Note: the PDK is modified. The flow below ran on IHP SG13G2 with a modified .lib file, in which the cells' delays, pin capacitances and power were randomly rescaled. The results are therefore not those of the original IHP SG13G2. The other PDK files (.lef, .gds, wire RC) are unchanged.

===== config.mk =====
export PLATFORM = ihp-sg13g2
export DESIGN_NAME = elevator_request_scheduler
export DESIGN_NICKNAME = d
export VERILOG_FILES = /design/src/rtl/elevator_request_scheduler_pkg.sv /design/src/rtl/elevator_request_scheduler_floor_mask_scan.sv /design/src/rtl/elevator_request_scheduler.sv
export SDC_FILE = /design/constraint.sdc
export NUM_CORES = 1
export LEC_CHECK = 0
export ABC_AREA = 1
export ABC_CLOCK_PERIOD_IN_PS = 4950
export BUFFER_PORTS_ARGS = -buffer_cell sg13g2_buf_2
export CAP_MARGIN = 20
export CORE_AREA = 18 18 81 84
export CTS_CLUSTER_SIZE = 6
export DETAILED_ROUTE_END_ITERATION = 8
export DIE_AREA = 0 0 99 102
export GPL_TIMING_DRIVEN = 1
export LIB_FILES = /design/modified/sg13g2_stdcell_typ_1p20V_25C.lib
export PLACE_DENSITY = 0.79
export REMOVE_ABC_BUFFERS = 1
export SKIP_CTS_REPAIR_TIMING = 1
export SYNTH_ARGS = -nofsm -noshare
export SYNTH_HDL_FRONTEND = slang
export SYNTH_SLANG_ARGS = --single-unit

===== constraint.sdc =====
create_clock -name clk -period 4.95 [get_ports clk]
set_clock_uncertainty 0.2 [all_clocks]
set_input_delay 0.495 -clock clk [delete_from_list [all_inputs] [get_ports clk]]
set_output_delay 0.495 -clock clk [all_outputs]
set_load 0.01 [all_outputs]

===== src/rtl/elevator_request_scheduler_pkg.sv =====
// elevator_pkg: shared types and constants for the elevator request scheduler.
//   sched_state_t : scheduler FSM state (IDLE / MOVE / DOOR)
//   DIR_UP/DIR_DN : encoding of travel direction and hall-call direction
package elevator_pkg;

    typedef enum logic [1:0] {
        ST_IDLE = 2'd0,
        ST_MOVE = 2'd1,
        ST_DOOR = 2'd2
    } sched_state_t;

    localparam logic DIR_UP = 1'b1;
    localparam logic DIR_DN = 1'b0;

endpackage


===== src/rtl/elevator_request_scheduler_floor_mask_scan.sv =====
// floor_mask_scan: combinational scan of a pending-floor mask around the car.
//   pending   : OR of the up and down pending vectors
//   cur_floor : current car floor
//   any_above : some pending bit strictly above cur_floor
//   any_below : some pending bit strictly below cur_floor
//   at_cur    : pending bit set at cur_floor
module floor_mask_scan #(
    parameter int NFLOORS = 4,
    parameter int FW      = $clog2(NFLOORS)
) (
    input  logic [NFLOORS-1:0] pending,
    input  logic [FW-1:0]      cur_floor,
    output logic               any_above,
    output logic               any_below,
    output logic               at_cur
);

    always_comb begin
        any_above = 1'b0;
        any_below = 1'b0;
        at_cur    = 1'b0;
        for (int i = 0; i < NFLOORS; i++) begin
            if (i > int'(cur_floor)) any_above = any_above | pending[i];
            if (i < int'(cur_floor)) any_below = any_below | pending[i];
            if (i == int'(cur_floor)) at_cur   = pending[i];
        end
    end

endmodule


===== src/rtl/elevator_request_scheduler.sv =====
// elevator_request_scheduler: latches hall and cabin calls into up/down
// pending vectors and runs a collective-SCAN policy driving car motion and
// door cycles.
//   clk, reset          : clock, asynchronous active-high reset
//   hall_valid/floor/dir: hall call strobe (dir 1 = up)
//   cab_valid/floor     : cabin destination strobe
//   cur_floor, arrive   : car position, arrival pulse from the sequencer
//   door_done           : door cycle finished pulse
//   move_req, move_dir  : travel command and direction (1 = up)
//   door_open_req       : open door at cur_floor
//   pending_up/dn       : latched stops per direction
//   busy                : scheduler not idle
module elevator_request_scheduler
    import elevator_pkg::*;
#(
    parameter int NFLOORS = 4,
    parameter int FW      = $clog2(NFLOORS)
) (
    input  logic               clk,
    input  logic               reset,
    input  logic               hall_valid,
    input  logic [FW-1:0]      hall_floor,
    input  logic               hall_dir,
    input  logic               cab_valid,
    input  logic [FW-1:0]      cab_floor,
    input  logic [FW-1:0]      cur_floor,
    input  logic               arrive,
    input  logic               door_done,
    output logic               move_req,
    output logic               move_dir,
    output logic               door_open_req,
    output logic [NFLOORS-1:0] pending_up,
    output logic [NFLOORS-1:0] pending_dn,
    output logic               busy
);

    sched_state_t        state_q, state_d;
    logic                dir_q, dir_d;
    logic [NFLOORS-1:0]  pending_up_q, pending_up_d;
    logic [NFLOORS-1:0]  pending_dn_q, pending_dn_d;
    logic                move_req_q, move_req_d;
    logic                move_dir_q, move_dir_d;
    logic                door_open_req_q, door_open_req_d;
    logic                busy_q, busy_d;

    logic [NFLOORS-1:0]  set_up, set_dn, clr_up, clr_dn;
    logic                hall_ok, cab_ok, call_at_cur;
    logic                any_above, any_below, at_cur;
    logic                ahead, stop;

    floor_mask_scan #(.NFLOORS(NFLOORS), .FW(FW)) u_scan (
        .pending   (pending_up_q | pending_dn_q),
        .cur_floor (cur_floor),
        .any_above (any_above),
        .any_below (any_below),
        .at_cur    (at_cur)
    );

    always_comb begin
        hall_ok     = hall_valid && (int'(hall_floor) < NFLOORS);
        cab_ok      = cab_valid && (int'(cab_floor) < NFLOORS);
        set_up      = '0;
        set_dn      = '0;
        clr_up      = '0;
        clr_dn      = '0;
        call_at_cur = 1'b0;

        // Up call at the top and down call at the bottom swap queues, since
        // the car can only leave those floors in the other direction.
        if (hall_ok) begin
            if (hall_floor == cur_floor) call_at_cur = 1'b1;
            else if ((hall_dir == DIR_UP && int'(hall_floor) != NFLOORS-1) ||
                     (hall_dir == DIR_DN && hall_floor == '0))
                set_up[hall_floor] = 1'b1;
            else
                set_dn[hall_floor] = 1'b1;
        end
        if (cab_ok) begin
            if (cab_floor > cur_floor)      set_up[cab_floor] = 1'b1;
            else if (cab_floor < cur_floor) set_dn[cab_floor] = 1'b1;
            else                            call_at_cur = 1'b1;
        end

        ahead = (dir_q == DIR_UP) ? any_above : any_below;
        stop  = (dir_q == DIR_UP)
              ? (pending_up_q[cur_floor] || (pending_dn_q[cur_floor] && !any_above))
              : (pending_dn_q[cur_floor] || (pending_up_q[cur_floor] && !any_below));

        state_d = state_q;
        dir_d   = dir_q;
        case (state_q)
            ST_IDLE: begin
                // A fresh call at the car's floor just opens the door.
                if (call_at_cur) state_d = ST_DOOR;
                else if (any_above && (dir_q == DIR_UP || !any_below)) begin
                    dir_d   = DIR_UP;
                    state_d = ST_MOVE;
                end else if (any_below) begin
                    dir_d   = DIR_DN;
                    state_d = ST_MOVE;
                end else if (at_cur) begin
                    clr_up[cur_floor] = 1'b1;
                    clr_dn[cur_floor] = 1'b1;
                    state_d = ST_DOOR;
                end
            end
            ST_MOVE: begin
                // The car is already leaving this floor: serve it on the way back.
                if (call_at_cur) begin
                    if (dir_q == DIR_UP) set_dn[cur_floor] = 1'b1;
                    else                 set_up[cur_floor] = 1'b1;
                end
                if (arrive) begin
                    if (stop) begin
                        if (dir_q == DIR_UP) clr_up[cur_floor] = 1'b1;
                        else                 clr_dn[cur_floor] = 1'b1;
                        if (!ahead) begin
                            clr_up[cur_floor] = 1'b1;
                            clr_dn[cur_floor] = 1'b1;
                            dir_d = ~dir_q;
                        end
                        state_d = ST_DOOR;
                    end else if (!ahead) begin
                        state_d = ST_IDLE;
                    end
                end
            end
            ST_DOOR: if (door_done) state_d = ST_IDLE;
            default: state_d = ST_IDLE;
        endcase

        // Clear beats set for the same bit in the same cycle.
        pending_up_d    = (pending_up_q | set_up) & ~clr_up;
        pending_dn_d    = (pending_dn_q | set_dn) & ~clr_dn;
        move_req_d      = (state_d == ST_MOVE);
        move_dir_d      = (state_d == ST_MOVE) && dir_d;
        door_open_req_d = (state_d == ST_DOOR);
        busy_d          = (state_d != ST_IDLE);
    end

    always_ff @(posedge clk or posedge reset) begin
        if (reset) begin
            state_q         <= ST_IDLE;
            dir_q           <= DIR_UP;
            pending_up_q    <= '0;
            pending_dn_q    <= '0;
            move_req_q      <= 1'b0;
            move_dir_q      <= 1'b0;
            door_open_req_q <= 1'b0;
            busy_q          <= 1'b0;
        end else begin
            state_q         <= state_d;
            dir_q           <= dir_d;
            pending_up_q    <= pending_up_d;
            pending_dn_q    <= pending_dn_d;
            move_req_q      <= move_req_d;
            move_dir_q      <= move_dir_d;
            door_open_req_q <= door_open_req_d;
            busy_q          <= busy_d;
        end
    end

    assign move_req      = move_req_q;
    assign move_dir      = move_dir_q;
    assign door_open_req = door_open_req_q;
    assign pending_up    = pending_up_q;
    assign pending_dn    = pending_dn_q;
    assign busy          = busy_q;

endmodule


===== ihp-sg13g2_excerpts/config.mk =====
# Excerpt of ihp-sg13g2/config.mk
# A value set with ?= is a default, which the design's own settings replace.
export DONT_USE_CELLS += \
sg13g2_lgcp_1 \
sg13g2_sighold \
sg13g2_slgcp_1 \
sg13g2_dfrbp_2
export IO_PLACER_V ?= Metal2
export IO_PLACER_H ?= Metal3
export MIN_ROUTING_LAYER    ?= Metal2
export MAX_ROUTING_LAYER    ?= Metal5

===== ihp-sg13g2_excerpts/tech.lef =====
# Excerpt of ihp-sg13g2/lef/sg13g2_tech.lef
LAYER Metal1
  TYPE ROUTING ;
  DIRECTION HORIZONTAL ;
  PITCH 0.42 ;
  WIDTH 0.16 ;
END Metal1
LAYER Metal2
  TYPE ROUTING ;
  DIRECTION VERTICAL ;
  PITCH 0.48 ;
  WIDTH 0.20 ;
END Metal2
LAYER Metal3
  TYPE ROUTING ;
  DIRECTION HORIZONTAL ;
  PITCH 0.42 ;
  WIDTH 0.20 ;
END Metal3
LAYER Metal4
  TYPE ROUTING ;
  DIRECTION VERTICAL ;
  PITCH 0.48 ;
  WIDTH 0.20 ;
END Metal4
LAYER Metal5
  TYPE ROUTING ;
  DIRECTION HORIZONTAL ;
  PITCH 0.42 ;
  WIDTH 0.20 ;
END Metal5
# Excerpt of ihp-sg13g2/lef/sg13g2_stdcell.lef
SITE CoreSite
  CLASS CORE ;
  SIZE 0.48 BY 3.78 ;
END CoreSite

===== ihp-sg13g2_excerpts/setRC.tcl =====
# Excerpt of ihp-sg13g2/setRC.tcl
# kohm/um and pF/um, for estimates until the routed wires are extracted.
set_layer_rc -layer Metal2 -resistance 2.53519E-03 -capacitance 1.69121E-04
set_layer_rc -layer Metal3 -resistance 1.54329E-03 -capacitance 1.82832E-04
set_layer_rc -layer Metal4 -resistance 6.31424E-04 -capacitance 1.66454E-04
set_layer_rc -layer Metal5 -resistance 6.84051E-04 -capacitance 8.57431E-05
set_wire_rc -signal -resistance 2.07259E-03 -capacitance 1.73072E-04
set_wire_rc -clock -resistance 2.48603E-03 -capacitance 1.44812E-04

===== ihp-sg13g2_excerpts/modified/cells.lib =====
/* modified .lib (not the original values) */
/* Excerpt of the modified library that the flow read. It holds, for a selection of cell families,
   the type with the most instances after synthesis (run 1). Some cells of the worst setup path
   after layout (run 1) are included. Some of that path's arcs have their delay table, with only the
   index points near the path's slews and loads. Further tables are examples, with their first few
   index points only. Everything else is left out. */
/* /design/modified/sg13g2_stdcell_typ_1p20V_25C.lib (modified) */
library (sg13g2_stdcell_typ_1p20V_25C) {
  delay_model : table_lookup;
  capacitive_load_unit (1,pf);
  leakage_power_unit : "1pW";
  time_unit : "1ns";
  voltage_unit : "1V";
  nom_voltage : 1.2;
  power_lut_template (POWER_7x7ds1) {
    variable_1 : input_transition_time;
    variable_2 : total_output_net_capacitance;
  }
  lu_table_template (TIMING_DELAY_7x7ds1) {
    variable_1 : input_net_transition;
    variable_2 : total_output_net_capacitance;
  }
  power_lut_template (passive_POWER_7x1ds1) {
    variable_1 : input_transition_time;
  }
  cell (sg13g2_a21oi_1) {
    area : 9.072;
    cell_leakage_power : 96.1607;
    pin (Y) {
      direction : "output";
      function : "!((A1*A2)+B1)";
      max_capacitance : 0.3;
      timing () {
        related_pin : "A1";
        timing_sense : negative_unate;
        timing_type : combinational;
        cell_rise (TIMING_DELAY_7x7ds1) {
          index_1 ("0.0186, 0.0966");
          index_2 ("0.001, 0.0234");
          values ( \
            "0.0483175, 0.184064", \
            "0.0748272, 0.217497" \
          );
        }
      }
    }
    pin (A1) {
      direction : "input";
      capacitance : 0.00301392;
    }
    pin (A2) {
      direction : "input";
      capacitance : 0.00304949;
    }
    pin (B1) {
      direction : "input";
      capacitance : 0.00287829;
    }
  }
  cell (sg13g2_and2_1) {
    area : 9.072;
    cell_leakage_power : 105.96;
    pin (X) {
      direction : "output";
      function : "(A*B)";
      max_capacitance : 0.3;
      timing () {
        related_pin : "A";
        timing_sense : positive_unate;
        timing_type : combinational;
        cell_rise (TIMING_DELAY_7x7ds1) {
          index_1 ("0.0186, 0.0966, 0.174");
          index_2 ("0.001, 0.0234");
          values ( \
            "0.0868497, 0.176957", \
            "0.129018, 0.220401", \
            "0.15669, 0.249155" \
          );
        }
      }
    }
    pin (A) {
      direction : "input";
      capacitance : 0.00233916;
    }
    pin (B) {
      direction : "input";
      capacitance : 0.00233323;
    }
  }
  cell (sg13g2_buf_1) {
    area : 7.2576;
    pin (X) {
      direction : "output";
      function : "A";
      max_capacitance : 0.3;
      timing () {
        related_pin : "A";
        timing_sense : positive_unate;
        timing_type : combinational;
        cell_rise (TIMING_DELAY_7x7ds1) {
          index_1 ("0.0966, 0.174");
          index_2 ("0.0234, 0.039, 0.0648");
          values ( \
            "0.213396, 0.275811, 0.378507", \
            "0.244214, 0.30651, 0.409379" \
          );
        }
      }
    }
    pin (A) {
      direction : "input";
      capacitance : 0.00203705;
    }
  }
  cell (sg13g2_buf_16) {
    area : 45.36;
    cell_leakage_power : 1025.19;
    pin (X) {
      direction : "output";
      function : "A";
      max_capacitance : 4.8;
    }
    pin (A) {
      direction : "input";
      capacitance : 0.0153449;
    }
  }
  cell (sg13g2_dfrbpq_1) {
    area : 48.9888;
    cell_leakage_power : 413.518;
    pin (Q) {
      direction : "output";
      function : "IQ";
      max_capacitance : 0.3;
      timing () {
        related_pin : "CLK";
        timing_sense : non_unate;
        timing_type : rising_edge;
        cell_rise (TIMING_DELAY_7x7ds1) {
          index_1 ("0.0186, 0.0966");
          index_2 ("0.001, 0.0234, 0.039");
          values ( \
            "0.271983, 0.385507, 0.460877", \
            "0.337356, 0.451881, 0.527453" \
          );
        }
      }
    }
    pin (CLK) {
      direction : "input";
      capacitance : 0.00243732;
      internal_power () {
        rise_power (passive_POWER_7x1ds1) {
          index_1 ("0.0186, 0.0966, 0.174");
          values ( \
            "0.0082851, 0.00799537, 0.00801517" \
          );
        }
      }
    }
    pin (D) {
      direction : "input";
      capacitance : 0.00124927;
    }
    pin (RESET_B) {
      direction : "input";
      capacitance : 0.00447626;
    }
    ff (IQ,IQN) {
      clear : "RESET_B'";
      clocked_on : "CLK";
      next_state : "D";
    }
  }
  cell (sg13g2_inv_1) {
    area : 5.4432;
    cell_leakage_power : 73.7137;
    pin (Y) {
      direction : "output";
      function : "!(A)";
      max_capacitance : 0.3;
      timing () {
        related_pin : "A";
        timing_sense : negative_unate;
        timing_type : combinational;
        cell_rise (TIMING_DELAY_7x7ds1) {
          index_1 ("0.0186, 0.0966, 0.174");
          index_2 ("0.001, 0.0234");
          values ( \
            "0.0271454, 0.112064", \
            "0.0525801, 0.16814", \
            "0.0652863, 0.21256" \
          );
        }
      }
      internal_power () {
        related_pin : "A";
        rise_power (POWER_7x7ds1) {
          index_1 ("0.0186, 0.0966");
          index_2 ("0.001, 0.0234");
          values ( \
            "0.00167021, 0.00214778", \
            "0.00166971, 0.00188194" \
          );
        }
      }
    }
    pin (A) {
      direction : "input";
      capacitance : 0.00255203;
    }
  }
  cell (sg13g2_inv_2) {
    area : 7.2576;
    pin (Y) {
      direction : "output";
      function : "!(A)";
      max_capacitance : 0.6;
      timing () {
        related_pin : "A";
        timing_sense : negative_unate;
        timing_type : combinational;
        cell_fall (TIMING_DELAY_7x7ds1) {
          index_1 ("0.0186, 0.0966");
          index_2 ("0.001, 0.0468");
          values ( \
            "0.0228397, 0.0946003", \
            "0.0451679, 0.154769" \
          );
        }
      }
    }
    pin (A) {
      direction : "input";
      capacitance : 0.00505064;
    }
  }
  cell (sg13g2_nand2_1) {
    area : 7.2576;
    cell_leakage_power : 60.9342;
    pin (Y) {
      direction : "output";
      function : "!(A*B)";
      max_capacitance : 0.3;
      timing () {
        related_pin : "A";
        timing_sense : negative_unate;
        timing_type : combinational;
        cell_rise (TIMING_DELAY_7x7ds1) {
          index_1 ("0.0186, 0.0966");
          index_2 ("0.001, 0.0234, 0.039");
          values ( \
            "0.0286247, 0.109444, 0.163921", \
            "0.0550691, 0.163186, 0.219607" \
          );
        }
      }
      internal_power () {
        related_pin : "B";
        rise_power (POWER_7x7ds1) {
          index_1 ("0.0186, 0.0966, 0.174");
          index_2 ("0.001, 0.0234");
          values ( \
            "0.00141943, 0.00152679", \
            "0.00130842, 0.00142773", \
            "0.00139308, 0.00138286" \
          );
        }
      }
    }
    pin (A) {
      direction : "input";
      capacitance : 0.00308795;
    }
    pin (B) {
      direction : "input";
      capacitance : 0.00318659;
    }
  }
  cell (sg13g2_nor2_1) {
    area : 7.2576;
    cell_leakage_power : 131.848;
    pin (Y) {
      direction : "output";
      function : "!(A+B)";
      max_capacitance : 0.3;
      timing () {
        related_pin : "B";
        timing_sense : negative_unate;
        timing_type : combinational;
        cell_rise (TIMING_DELAY_7x7ds1) {
          index_1 ("0.0186, 0.0966, 0.174");
          index_2 ("0.001, 0.0234");
          values ( \
            "0.0496212, 0.235038", \
            "0.0816456, 0.284463", \
            "0.0989439, 0.331029" \
          );
        }
        cell_fall (TIMING_DELAY_7x7ds1) {
          index_1 ("0.0186, 0.0966");
          index_2 ("0.001, 0.0234, 0.039");
          values ( \
            "0.0307142, 0.103237, 0.151495", \
            "0.0604751, 0.167693, 0.220067" \
          );
        }
      }
    }
    pin (A) {
      direction : "input";
      capacitance : 0.00343597;
    }
    pin (B) {
      direction : "input";
      capacitance : 0.00329854;
    }
  }
  cell (sg13g2_o21ai_1) {
    area : 9.072;
    cell_leakage_power : 103.845;
    pin (Y) {
      direction : "output";
      function : "!((A1+A2)*B1)";
      max_capacitance : 0.3;
      timing () {
        related_pin : "A1";
        timing_sense : negative_unate;
        timing_type : combinational;
        cell_rise (TIMING_DELAY_7x7ds1) {
          index_1 ("0.0186, 0.0966, 0.174");
          index_2 ("0.001, 0.0234");
          values ( \
            "0.0741941, 0.248226", \
            "0.105837, 0.284196", \
            "0.126411, 0.314979" \
          );
        }
      }
    }
    pin (A1) {
      direction : "input";
      capacitance : 0.00438302;
    }
    pin (A2) {
      direction : "input";
      capacitance : 0.00434278;
    }
    pin (B1) {
      direction : "input";
      capacitance : 0.00417252;
    }
  }
  cell (sg13g2_xor2_1) {
    area : 14.5152;
    cell_leakage_power : 158.943;
    pin (X) {
      direction : "output";
      function : "(A^B)";
      max_capacitance : 0.3;
      timing () {
        related_pin : "A";
        timing_sense : non_unate;
        timing_type : combinational;
        cell_rise (TIMING_DELAY_7x7ds1) {
          index_1 ("0.0186, 0.0966");
          index_2 ("0.001, 0.0234, 0.039");
          values ( \
            "0.0828039, 0.26884, 0.396257", \
            "0.123149, 0.315511, 0.443342" \
          );
        }
      }
    }
    pin (A) {
      direction : "input";
      capacitance : 0.00488348;
    }
    pin (B) {
      direction : "input";
      capacitance : 0.00436527;
    }
  }
}

(results with the modified .lib)
The excerpt's cells in the synthesized netlist (run 1)

Cells by type:

| cell type        | number | total area (sq um) |
|---|---|---|
| nand2_1          | 43     | 312.1 |
| inv_1            | 36     | 196.0 |
| a21oi_1          | 19     | 172.4 |
| nor2_1           | 18     | 130.6 |
| dfrbpq_1         | 13     | 636.9 |
| o21ai_1          | 4      | 36.3 |
| inv_2            | 4      | 29.0 |
| xor2_1           | 2      | 29.0 |
| and2_1           | 2      | 18.1 |
| buf_16           | 1      | 45.4 |
| other types (16) | 50     | 542.4 |
| total            | 192    | 2148.1 |

Cell delays on the worst setup path of the routed design (run 1)

With extracted wires. A load is pins plus wire; the timer also models wire resistance, so a delay can differ from the table's value at that load.

Path kind: in2reg
Arrival at the input port: 0.4950 ns

Arcs:

| cell type | arc  | edge in and out | wire delay to the input (ns) | slew at the input (ns) | fanout | load (pF) | cell delay (ns) | arrival at the output (ns) |
|---|---|---|---|---|---|---|---|---|
| buf_2     | A->X | rise->rise      | 0.0000                       | 0.0001                 | 8      | 0.0544    | 0.1822          | 0.6772 |
| buf_1     | A->X | rise->rise      | 0.0008                       | 0.1676                 | 5      | 0.0268    | 0.2551          | 0.9331 |
| nor2_2    | B->Y | rise->fall      | 0.0002                       | 0.1656                 | 4      | 0.0152    | 0.1217          | 1.0550 |
| nand2_1   | A->Y | fall->rise      | 0.0001                       | 0.0835                 | 1      | 0.0056    | 0.0719          | 1.1270 |
| nand2_1   | A->Y | rise->fall      | 0.0001                       | 0.0676                 | 1      | 0.0030    | 0.0681          | 1.1952 |
| inv_1     | A->Y | fall->rise      | 0.0000                       | 0.0482                 | 1      | 0.0038    | 0.0486          | 1.2438 |
| nand2_1   | A->Y | rise->fall      | 0.0000                       | 0.0378                 | 2      | 0.0132    | 0.1124          | 1.3563 |
| nor2_1    | B->Y | fall->rise      | 0.0003                       | 0.1166                 | 1      | 0.0036    | 0.1103          | 1.4669 |
| nand2_1   | B->Y | rise->fall      | 0.0000                       | 0.0928                 | 2      | 0.0127    | 0.1424          | 1.6093 |
| nand2_2   | B->Y | fall->rise      | 0.0001                       | 0.1097                 | 2      | 0.0105    | 0.0872          | 1.6965 |
| inv_2     | A->Y | rise->fall      | 0.0001                       | 0.0627                 | 5      | 0.0222    | 0.0784          | 1.7750 |
| nand2_1   | A->Y | fall->rise      | 0.0003                       | 0.0622                 | 2      | 0.0084    | 0.0752          | 1.8505 |
| nor2_1    | B->Y | rise->fall      | 0.0001                       | 0.0699                 | 1      | 0.0042    | 0.0640          | 1.9146 |
| nor3_1    | B->Y | fall->rise      | 0.0000                       | 0.0572                 | 1      | 0.0035    | 0.1484          | 2.0630 |

Data arrival time: 2.0631 ns
Required time: 4.7439 ns
Path slack: 2.6808 ns

(results with the modified .lib)
==> results of run 1 <==
## worst max path at each step
stage / from / end / slack (ns) / cells after the start
floorplan: cur_floor[0] / pending_dn[3] / 3.12 / 8
global route: cur_floor[0] / pending_up[1] / 2.51 / 14
global placement: cur_floor[0] / pending_up[1] / 2.45 / 14
detailed placement: cur_floor[0] / pending_dn[1] / 2.45 / 14
finish: cur_floor[0] / pending_dn[1] / 2.68 / 14
CTS: cur_floor[0] / pending_dn[1] / 2.72 / 14
## tightest hold or removal path: stages
cell and delay, ns:
buf_2 0.07, a21oi_1 0.06, a21oi_1 0.12, inv_1 0.05
## metal layers
metal   track usage [%]  part of all wire [%]
Metal5                0                     0
Metal4            0.235                   5.1
Metal3             8.88                    40
Metal2             17.8                    54
## state kept, by name, indices dropped and copies added, names as in the netlist
name,cells
door_open_req,1
pending_dn,4
dir_q,1
move_dir,1
busy,1
move_req,1
pending_up,4
## layout make-up
cell class / count / area [µm²]
clock buffer: 3 / 27.2
multi-input combinational: 135 / 1200
clock inverter: 1 / 5.44
fill: 238 / 1650
inverter: 42 / 254
sequential: 13 / 637
timing repair buffer: 27 / 240
## through the flow
step,power [µW],instances,hold WS (ns),instance area [µm²],setup WS (ns)
after floorplan,306,190,0.361,2090,3.12
after global routing,457,221,0.405,2360,2.51
after detailed placement,390,217,0.406,2330,2.45
after CTS,422,221,0.380,2360,2.72
final,419,221,0.388,2360,2.68
after global placement,386,217,0.396,2330,2.45
## cell usage after synthesis
cell	instances	area (µm²)
a21o_1	2	25.4
a21oi_1	19	172
a21oi_2	4	58.1
a221oi_1	2	29.0
a22oi_1	3	32.5
and2_1	2	18.1
and3_1	1	12.7
buf_16	1	45.4
buf_4	1	14.5
dfrbpq_1	13	637
inv_1	36	196
inv_2	4	29.0
inv_4	1	10.9
inv_8	1	18.1
nand2_1	43	312
nand2_2	3	32.7
nand2b_1	3	27.2
nand3_1	14	127
nand3b_1	2	25.4
nand4_1	3	32.7
nor2_1	18	131
nor2_2	3	32.7
nor2b_1	3	27.2
nor3_1	4	36.3
o21ai_1	4	36.3
xor2_1	2	29.0
## layout by cell type (no fill, tap or decap)
cell type and count:
a21o_1 2, a21oi_1 19, a21oi_2 4, a221oi_1 2, a22oi_1 3, and2_1 2, and3_1 1, buf_1 3
buf_2 27, dfrbpq_1 13, inv_1 37, inv_2 4, inv_4 1, inv_8 1, nand2_1 43, nand2_2 3
nand2b_1 3, nand3_1 14, nand3b_1 2, nand4_1 3, nor2_1 18, nor2_2 3, nor2b_1 3, nor3_1 4
o21ai_1 4, xor2_1 2
## power groups by stage
stage	Sequential [µW]	Combinational, µW	Clock [µW]
after global placement	186	200	0
final	185	203	31.9
after floorplan	187	119	0
after detailed placement	188	202	0
after global routing	190	230	36.5
after CTS	185	203	33.5
## cell families (layout without fill, tap and decap cells)
kind of cell / Yosys count / in the layout / synth area share [%]
AOI/OAI and AO/OA: 34 / 34 / 16.5
xor gates and xnor gates: 2 / 2 / 1.35
buffers and inverters: 44 / 73 / 14.6
DFF: 13 / 13 / 29.6
and+or+nand+nor: 99 / 99 / 37.9
==> impl_results.md, run 1 <==
- CP cell instances: buf_2 > buf_1 > nor2_2 > nand2_1 > nand2_1 > inv_1 > nand2_1 > nor2_1 > nand2_1 > nand2_2 > inv_2 > nand2_1 > nor2_1 > nor3_1
- DR pass1 iterations: 4
- TritonCTS clock tree: built
- Reg power frac: 44.1%
- Mapped Cells: ~190
- Share of post-route cells with drive strength above 1: 19.5%
- Syn_area_per_cell: between 10 and 15 µm²
- Clock slew seen by the registers of the worst setup and hold paths: 0.10 ns
- Sw Pwr: between 150 and 200 µW
- Internal Pwr Total: 243 µW
- Final Max Tran Viols: 0
- Total Routing Usage GR: 6.49%
- Leak Pwr: 0.117 µW
- CP required: between 4 and 5 ns
- Area growth syn-to-layout: 9.88%
- Pwr Density: ~180 nW/µm²
- Delay-heaviest family, CP: simple AND/OR/NAND/NOR gates
- Final hold vios: 0
- Placeable Area: 4010 µm²
- CTS H-tree lvls: 1
- CTS buffer count: 3
- CTS max path bufs: 2
- CP dominant cell by count: nand2_1
- Clk sinks: 13
- Hold Path Origin: door_done
- Worst setup SP type: input port
- Chip height: 102 µm
- Starting Density: between 50% and 60%
- Total number of vias: 1293
- Actual slew at the worst max-slew pin: between 0.3 and 0.4 ns
- Switching fraction of total power: 42.0%
- Max Clock Freq: between 0.4 and 0.5 GHz
- Gp weighted congestion: 0.472
- Pin count of the biggest net entering global routing: 9
- Final period utilization: between 40% and 50%
- Port Buf Inserts: 24
- Max_cap viols: 0
- Std cell rows: 17
- Worst Path Buf+Inv: 4
- Hold Path Cell Cnt: 4
- Antenna-violating nets left: 0
- I/O pin total: 25
- Iter 0 DRT Violations: 102
- Post-detail-place hpwl: 3.83 mm
- Critical Path Sink Type: flip-flop
- Initial antenna violation count: 0
- CP max-delay cell: buf_1
- Unrepaired setup endpoints after global routing: no
- Root Buffer: buf_2
- Logic pwr share: 48.3%
- Crit-path max FO: 8
- Rel. slew slack: 87.9%
- Die W: 99 µm
- First-pass GRT wire length: 7.45 mm
- Fin crit period: 2.27 ns
- Slowest stage delay, CP: between 0.2 and 0.3 ns
- Die Area: 10100 µm²
- Final Setup Violations: 0
- DRT Metal2 WL: 2.43 mm
- Final wirelength: 4.46 mm
- Well Taps: 0
- WHS Endpoint: door_open_req
- Crit path DAT: approximately 2 ns
- # DRC: 0
- Total global routing overflow: 0
- HP Class: input port to flip-flop
- Yosys cell types: 26
- Max-fanout violation count: 0
- Clk Latency, worst-skew pair: 0.25 ns
- #FFs+latches synth: 13
- Setup TNS: 0 ns
- YS warnings: 1
- DR WL Metal4: between 200 and 250 µm
- WL/cell: 20.2 µm
- Maximum vdd drop: between 1.5 and 2 mV
- Finished Core Util: 58.9%
- Status: complete, no violations
- Via density: 5.85
- Synthesized area: 2150 µm²
- Clock Power Share: under 10%
- Nets: 235
- Post-synthesis sequential area ratio: 29.6%
- Vias in the first global route: between 1k and 1.5k
- Metal3 routed WL: 1.80 mm
- R2r endpoint: pending_dn[1]
- Setup CP Type: input port to flip-flop
- FF-to-FF Start: pending_dn[1]
- R2R depth: 12
- Diodes inserted: 0
- R2R setup slack: between 2 and 3 ns
(Power assumes the default switching activity.)
==> run 2, diff against run 1 <==
--- a/config.mk
+++ b/config.mk
@@ -6,7 +6,7 @@
 export NUM_CORES = 1
 export LEC_CHECK = 0
 export ABC_AREA = 1
-export ABC_CLOCK_PERIOD_IN_PS = 4950
+export ABC_CLOCK_PERIOD_IN_PS = 2300
 export BUFFER_PORTS_ARGS = -buffer_cell sg13g2_buf_2
 export CAP_MARGIN = 20
 export CORE_AREA = 18 18 81 84
==> constraint.sdc (replaced) <==
create_clock -name clk -period 2.3 [get_ports clk]
set_clock_uncertainty 0.2 [all_clocks]
set_input_delay 0.23 -clock clk [delete_from_list [all_inputs] [get_ports clk]]
set_output_delay 0.23 -clock clk [all_outputs]
set_load 0.01 [all_outputs]
(results with the modified .lib)
==> run 2 against run 1 <==
  * Sequential power increased by 120%
  * Critical endpoint unchanged
  * Worst setup slack worse by 2.5 ns
  * Die area unchanged
  * Combinational power increased by 120%
  * Critical path type is now flip-flop to flip-flop
  * Total power grew 120%
  * Largest power group unchanged
  * Cell count is the same
  * Cell area grew 0.85%
  * Register-to-register slack worse by 2.7 ns
  * Global-route usage rose by 0.083 points
==> impl_results.md, run 2 (synthesis gave the netlist of run 1 again) <==
- Worst setup SP type: flip-flop
- Final Max Tran Viols: 0 (unchanged)
- Crit path DAT: 1.93 ns (-0.13 ns)
- Area growth syn-to-layout: 10.8%
- Post-detail-place hpwl: 3.93 mm (+2.5%)
- Share of post-route cells with drive strength above 1: 20.8% (+1.4 points)
- Rel. slew slack: 87.5% (-0.42 points)
- Max-fanout violation count: 0 (unchanged)
- Final hold slack: 0.120 ns (-0.268 ns)
- Die W: 99 µm (unchanged)
- Crit-path max FO: 5 (-3)
- FF-to-FF Start: pending_up[2]
- Nets: 235 (unchanged)
- Unrepaired setup endpoints after global routing: no
- Placeable Area: 4010 µm² (unchanged)
- Via density: 5.88 (+0.54%)
- First-pass GRT wire length: 7.52 mm (+0.97%)
- Total global routing overflow: 0 (unchanged)
- Maximum vdd drop: 3.49 mV (+99%)
- R2R setup slack: 0.18 ns (-2.67 ns)
- Pin count of the biggest net entering global routing: 9 (unchanged)
- CTS H-tree lvls: 1 (unchanged)
- Crit path from: pending_up[2]
- Max Clock Freq: 0.472 GHz
- Max_cap viols: 0 (unchanged)
- Actual slew at the worst max-slew pin: 0.313 ns (+0.0105 ns)
- Setup CP Type: flip-flop to flip-flop
- Std cell rows: 17 (unchanged)
- Grt Metal4 use: 0.376% (+0.14 points)
- Most common cell after layout, fill and taps aside: nand2_1
- Clk Latency, worst-skew pair: 0.24 ns (about the same)
- Clk sinks: 13 (unchanged)
- Leak Pwr: 0.113 µW (-3.7%)
- Gp weighted congestion: 0.485 (+2.8%)
- WHS Endpoint: door_open_req
- CP required: 2.11 ns (-2.63 ns)
- CTS buffer count: 3 (unchanged)
- Iter 0 DRT Violations: 111 (+8.8%)
- Chip height: 102 µm (unchanged)
- Antenna-violating nets left: 0 (unchanged)
- WL/cell: 20.7 µm (+2.7%)
- Status: complete, no violations
- Hold Path Cell Cnt: 4 (unchanged)
- Initial antenna violation count: 0 (unchanged)
- Vias in the first global route: 1236 (-1.4%)
- Metal2 GRT Util: 18.0% (+0.24 points)
- I/O pin total: 25 (unchanged)
- Metal3 usage: 8.88% (unchanged)
- Critical Path Sink Type: flip-flop
- Fin crit period: 2.12 ns
- CTS max path bufs: 2 (unchanged)
- Pwr Density: 380 nW/µm² (+110%)
- Starting Density: 53.6% (unchanged)
- R2r endpoint: pending_dn[1]
- Clock slew seen by the registers of the worst setup and hold paths: 0.09 ns (about the same)
- Final hold vios: 0 (unchanged)
- Final wirelength: 4.58 mm (+2.7%)
- Total number of vias: 1300 (+0.54%)
- Port Buf Inserts: 24 (unchanged)
- Final Setup Violations: 0 (unchanged)
- Die Area: 10100 µm² (unchanged)
- Root Buffer: buf_2
- R2R depth: 12 (unchanged)
- Hold Path Origin: door_done
- DR pass1 iterations: 4 (unchanged)
- HP Class: input port to flip-flop
- Commonest cells after routing, fill and taps aside: nand2_1 (43), inv_1 (37), buf_2 (27)
- Diodes inserted: 0 (unchanged)
- # DRC: 0 (unchanged)
- TritonCTS clock tree: built
- Setup TNS: 0 ns (unchanged)
- Gr busiest metal: Metal2
- Well Taps: 0 (unchanged)
- Final period utilization: 92.1%
- Total Routing Usage GR: 6.57% (+0.083 points)
==> run 2: cell types whose count changed in the layout (fill, tap and decap cells not counted) <==
cell      previous run  this run
dfrbpq_2             0         2
dfrbpq_1            13        11
buf_8                0         1
buf_1                3         2
==> run 2: where the power goes <==
part	switching [µW]	total, µW	internal (µW)
Sequential	66.7	399	332
Combinational	272	438	166
Clock	39.3	67.8	28.4
==> run 2: worst max path at each step <==
stage                     to  slack, ns  depth (start not counted)
2_1_floorplan  pending_up[1]       0.52                         12
3_3_place_gp   pending_up[1]       0.26                         12
3_5_place_dp   pending_dn[2]       0.16                         11
4_1_cts        pending_dn[1]       0.17                         12
5_1_grt        pending_dn[1]       0.02                         12
6_report       pending_dn[1]       0.18                         12
==> run 2: routing by layer <==
layer / vias to the layer above / share of wire, % / wire length, µm
Metal5: - / 0 / 0
Metal4: 0 / 7.5 / 343
Metal3: 61 / 39 / 1800
Metal2: 567 / 53 / 2440
Metal1: 672 / - / -
==> run 2: critical path: stages, from the launching register on <==
cell	delay, ns
dfrbpq_1	0.42
inv_1	0.12
nand2_1	0.11
a21oi_1	0.09
nand2_1	0.08
nand2_1	0.11
nand2_1	0.12
a21oi_2	0.12
nand2_2	0.09
inv_2	0.10
nand2_1	0.12
nor2_1	0.11
nor3_1	0.09
==> run 2: per-stage QoR <==
stage	area, µm²	util (%)	setup slack, ns	power [µW]	std cells
global route	2380	59.4	0.0193	985	221
detailed placement	2340	58.5	0.157	841	217
floorplan	2090	-	0.520	659	190
global placement	2340	58.5	0.255	832	217
finish	2380	59.4	0.182	904	221
CTS	2380	59.3	0.174	908	221
==> run 2: area by class of cell <==
| cell class | count | area, µm² |
|---|---|---|
| clock inverter | 1 | 5.44 |
| timing repair buffer | 27 | 256 |
| sequential | 13 | 640 |
| clock buffer | 3 | 27.2 |
| inverter | 42 | 254 |
| fill | 262 | 1630 |
| multi-input combinational | 135 | 1200 |
==> run 3, diff against run 2 <==
--- a/config.mk
+++ b/config.mk
@@ -16,7 +16,6 @@
 export GPL_TIMING_DRIVEN = 1
 export LIB_FILES = /design/modified/sg13g2_stdcell_typ_1p20V_25C.lib
 export PLACE_DENSITY = 0.79
-export REMOVE_ABC_BUFFERS = 1
 export SKIP_CTS_REPAIR_TIMING = 1
 export SYNTH_ARGS = -nofsm -noshare
 export SYNTH_HDL_FRONTEND = slang
(results with the modified .lib)
==> run 3 against run 2 <==
  * Via count shrank 1.3%
  * Sequential share of layout area decreased by 0.27 points
  * Count of clock-buffer cells in the layout stayed put
  * Non-clock buffer count grew 2
  * Cell count up 0.90%
  * Routed wire length rose by 0.33%
  * Combinational power increased by 2%
  * Largest cell class unchanged
==> impl_results.md, run 3 (synthesis gave the netlist of run 1 again) <==
- Clock Power Share: 7.5% (about the same)
- Max_cap viols: 0 (unchanged)
- Gr busiest metal: Metal2
- Die W: 99 µm (unchanged)
- Logic pwr share: 49.4% (+1.0 points)
- Diodes inserted: 0 (unchanged)
- DR pass1 iterations: 4 (unchanged)
- Share of post-route cells with drive strength above 1: 19.7% (-1.1 points)
- Dpl cell area: 2360 µm² (+0.62%)
- Port Buf Inserts: 24 (unchanged)
- CP required: 2.13 ns (+0.02 ns)
- Starting Density: 53.6% (unchanged)
- Sw Pwr: 379 µW (+0.27%)
- I/O pin total: 25 (unchanged)
- Final Setup Violations: 0 (unchanged)
- Total global routing overflow: 0 (unchanged)
- Well Taps: 0 (unchanged)
- Commonest cells after routing, fill and taps aside: nand2_1 (43), inv_1 (37), buf_2 (27)
- # DRC: 0 (unchanged)
- Pin count of the biggest net entering global routing: 9 (unchanged)
- Fin crit period: 2.06 ns (-0.0581 ns)
- Syn nets: 205
- Maximum vdd drop: 2.52 mV (-28%)
- Metal3 usage: 8.62% (-0.26 points)
- Die Area: 10100 µm² (unchanged)
- Clk Latency, worst-skew pair: 0.24 ns (about the same)
- Chip height: 102 µm (unchanged)
- Final wirelength: 4.60 mm (+0.33%)
- Initial antenna violation count: 0 (unchanged)
- Vias in the first global route: 1259 (+1.9%)
- Grt Metal4 use: 0.846% (+0.47 points)
- Antenna-violating nets left: 0 (unchanged)
- Reg power frac: 43.1% (-1.0 points)
- Leak Pwr: 0.114 µW (+1.2%)
- Rel. slew slack: 87.9% (+0.42 points)
- CTS H-tree lvls: 1 (unchanged)
- Post-route design area: 2390 µm² (+0.46%)
- Via density: 5.75 (-2.2%)
- # fillers: 250 (-4.6%)
- Max Clock Freq: 0.485 GHz (+2.8%)
- Gp weighted congestion: 0.493 (+1.6%)
- Critical Path Sink Type: flip-flop
- Unrepaired setup endpoints after global routing: no
- Placeable Area: 4010 µm² (unchanged)
- Max-fanout violation count: 0 (unchanged)
- Actual slew at the worst max-slew pin: 0.303 ns (-0.0106 ns)
- Setup TNS: 0 ns (unchanged)
- Worst setup SP type: flip-flop
- First-pass GRT wire length: 7.68 mm (+2.1%)
- Std cell rows: 17 (unchanged)
- Area growth syn-to-layout: 11.3%
- Total Routing Usage GR: 6.70% (+0.13 points)
- Switching fraction of total power: 41.7% (-0.055 points)
- Nets: 237 (+0.85%)
- Metal2 GRT Util: 18.4% (+0.42 points)
- WL/cell: 20.6 µm (-0.57%)
- Internal Pwr Total: 529 µW (+0.50%)
- Pwr Density: 380 nW/µm² (about the same)
- Iter 0 DRT Violations: 132 (+19%)
- Status: complete, no violations
- Final period utilization: 89.6% (-2.5 points)
- Clock slew seen by the registers of the worst setup and hold paths: 0.09 ns (about the same)
- CTS max path bufs: 2 (unchanged)
- CTS buffer count: 3 (unchanged)
- Final Max Tran Viols: 0 (unchanged)
- Crit path DAT: 1.90 ns (-0.03 ns)
- Most common cell after layout, fill and taps aside: nand2_1
- Root Buffer: buf_2
- Setup CP Type: flip-flop to flip-flop
- HP Class: input port to flip-flop
- TritonCTS clock tree: built
- Post-detail-place hpwl: 3.99 mm (+1.7%)
- Final hold vios: 0 (unchanged)
- Crit-path max FO: 5 (unchanged)
- Total number of vias: 1283 (-1.3%)
- Clk sinks: 13 (unchanged)
[run 3: stage by stage]
step | power (µW) | hold slack, ns | util, % | std cells | setup WS (ns)
2_1_floorplan | 666 | 0.250 | - | 192 | 0.520
3_3_place_gp | 837 | 0.384 | 58.8 | 219 | 0.273
3_5_place_dp | 848 | 0.407 | 58.8 | 219 | 0.214
4_1_cts | 916 | 0.122 | 59.6 | 223 | 0.233
5_1_grt | 996 | 0.131 | 59.6 | 223 | 0.0111
6_report | 908 | 0.135 | 59.6 | 223 | 0.240
[run 3: layout make-up]
cell class              count  area (µm²)  area share (%)
multi-input cells         135        1200            50.1
flip-flops and latches     13         637            26.6
repair buffers             29         270            11.3
inverters                  42         254            10.6
clock buffers               3        27.2            1.14
clock inverters             1        5.44           0.228
[run 3: worst paths after layout]
kind,from,endpoint,slack (ns),depth (start not counted)
hold reg to reg,pending_dn[0],pending_dn[0],0.46,2
setup / recovery,pending_dn[1],dir_q,0.24,9
hold / removal,hall_dir,pending_up[1],0.13,3
min in group asynchronous,reset,door_open_req,0.26,2
setup reg to reg,pending_dn[1],dir_q,0.24,9
max in group asynchronous,reset,pending_dn[0],1.20,3
[run 3: layer usage]
metal | wire length, µm | vias to the layer above
Metal5 | 0 | -
Metal4 | 366 | 0
Metal3 | 1750 | 52
Metal2 | 2480 | 551
Metal1 | - | 680
[run 3: worst max-delay path: stages (launching register included)]
cell and delay [ns]:
dfrbpq_1 0.44, nor2_1 0.14, o21ai_1 0.17, a21oi_2 0.14
nor2_1 0.15, inv_1 0.16, nand3_1 0.08, nand2b_1 0.08
a22oi_1 0.11, nor2b_1 0.17
[run 3: power groups by stage]
stage	Clock, µW	Sequential [µW]	Combinational (µW)
after detailed placement	0	399	449
after CTS	70.5	394	451
after global routing	80.3	403	513
after global placement	0	397	440
final	68.2	391	448
after floorplan	0	403	263
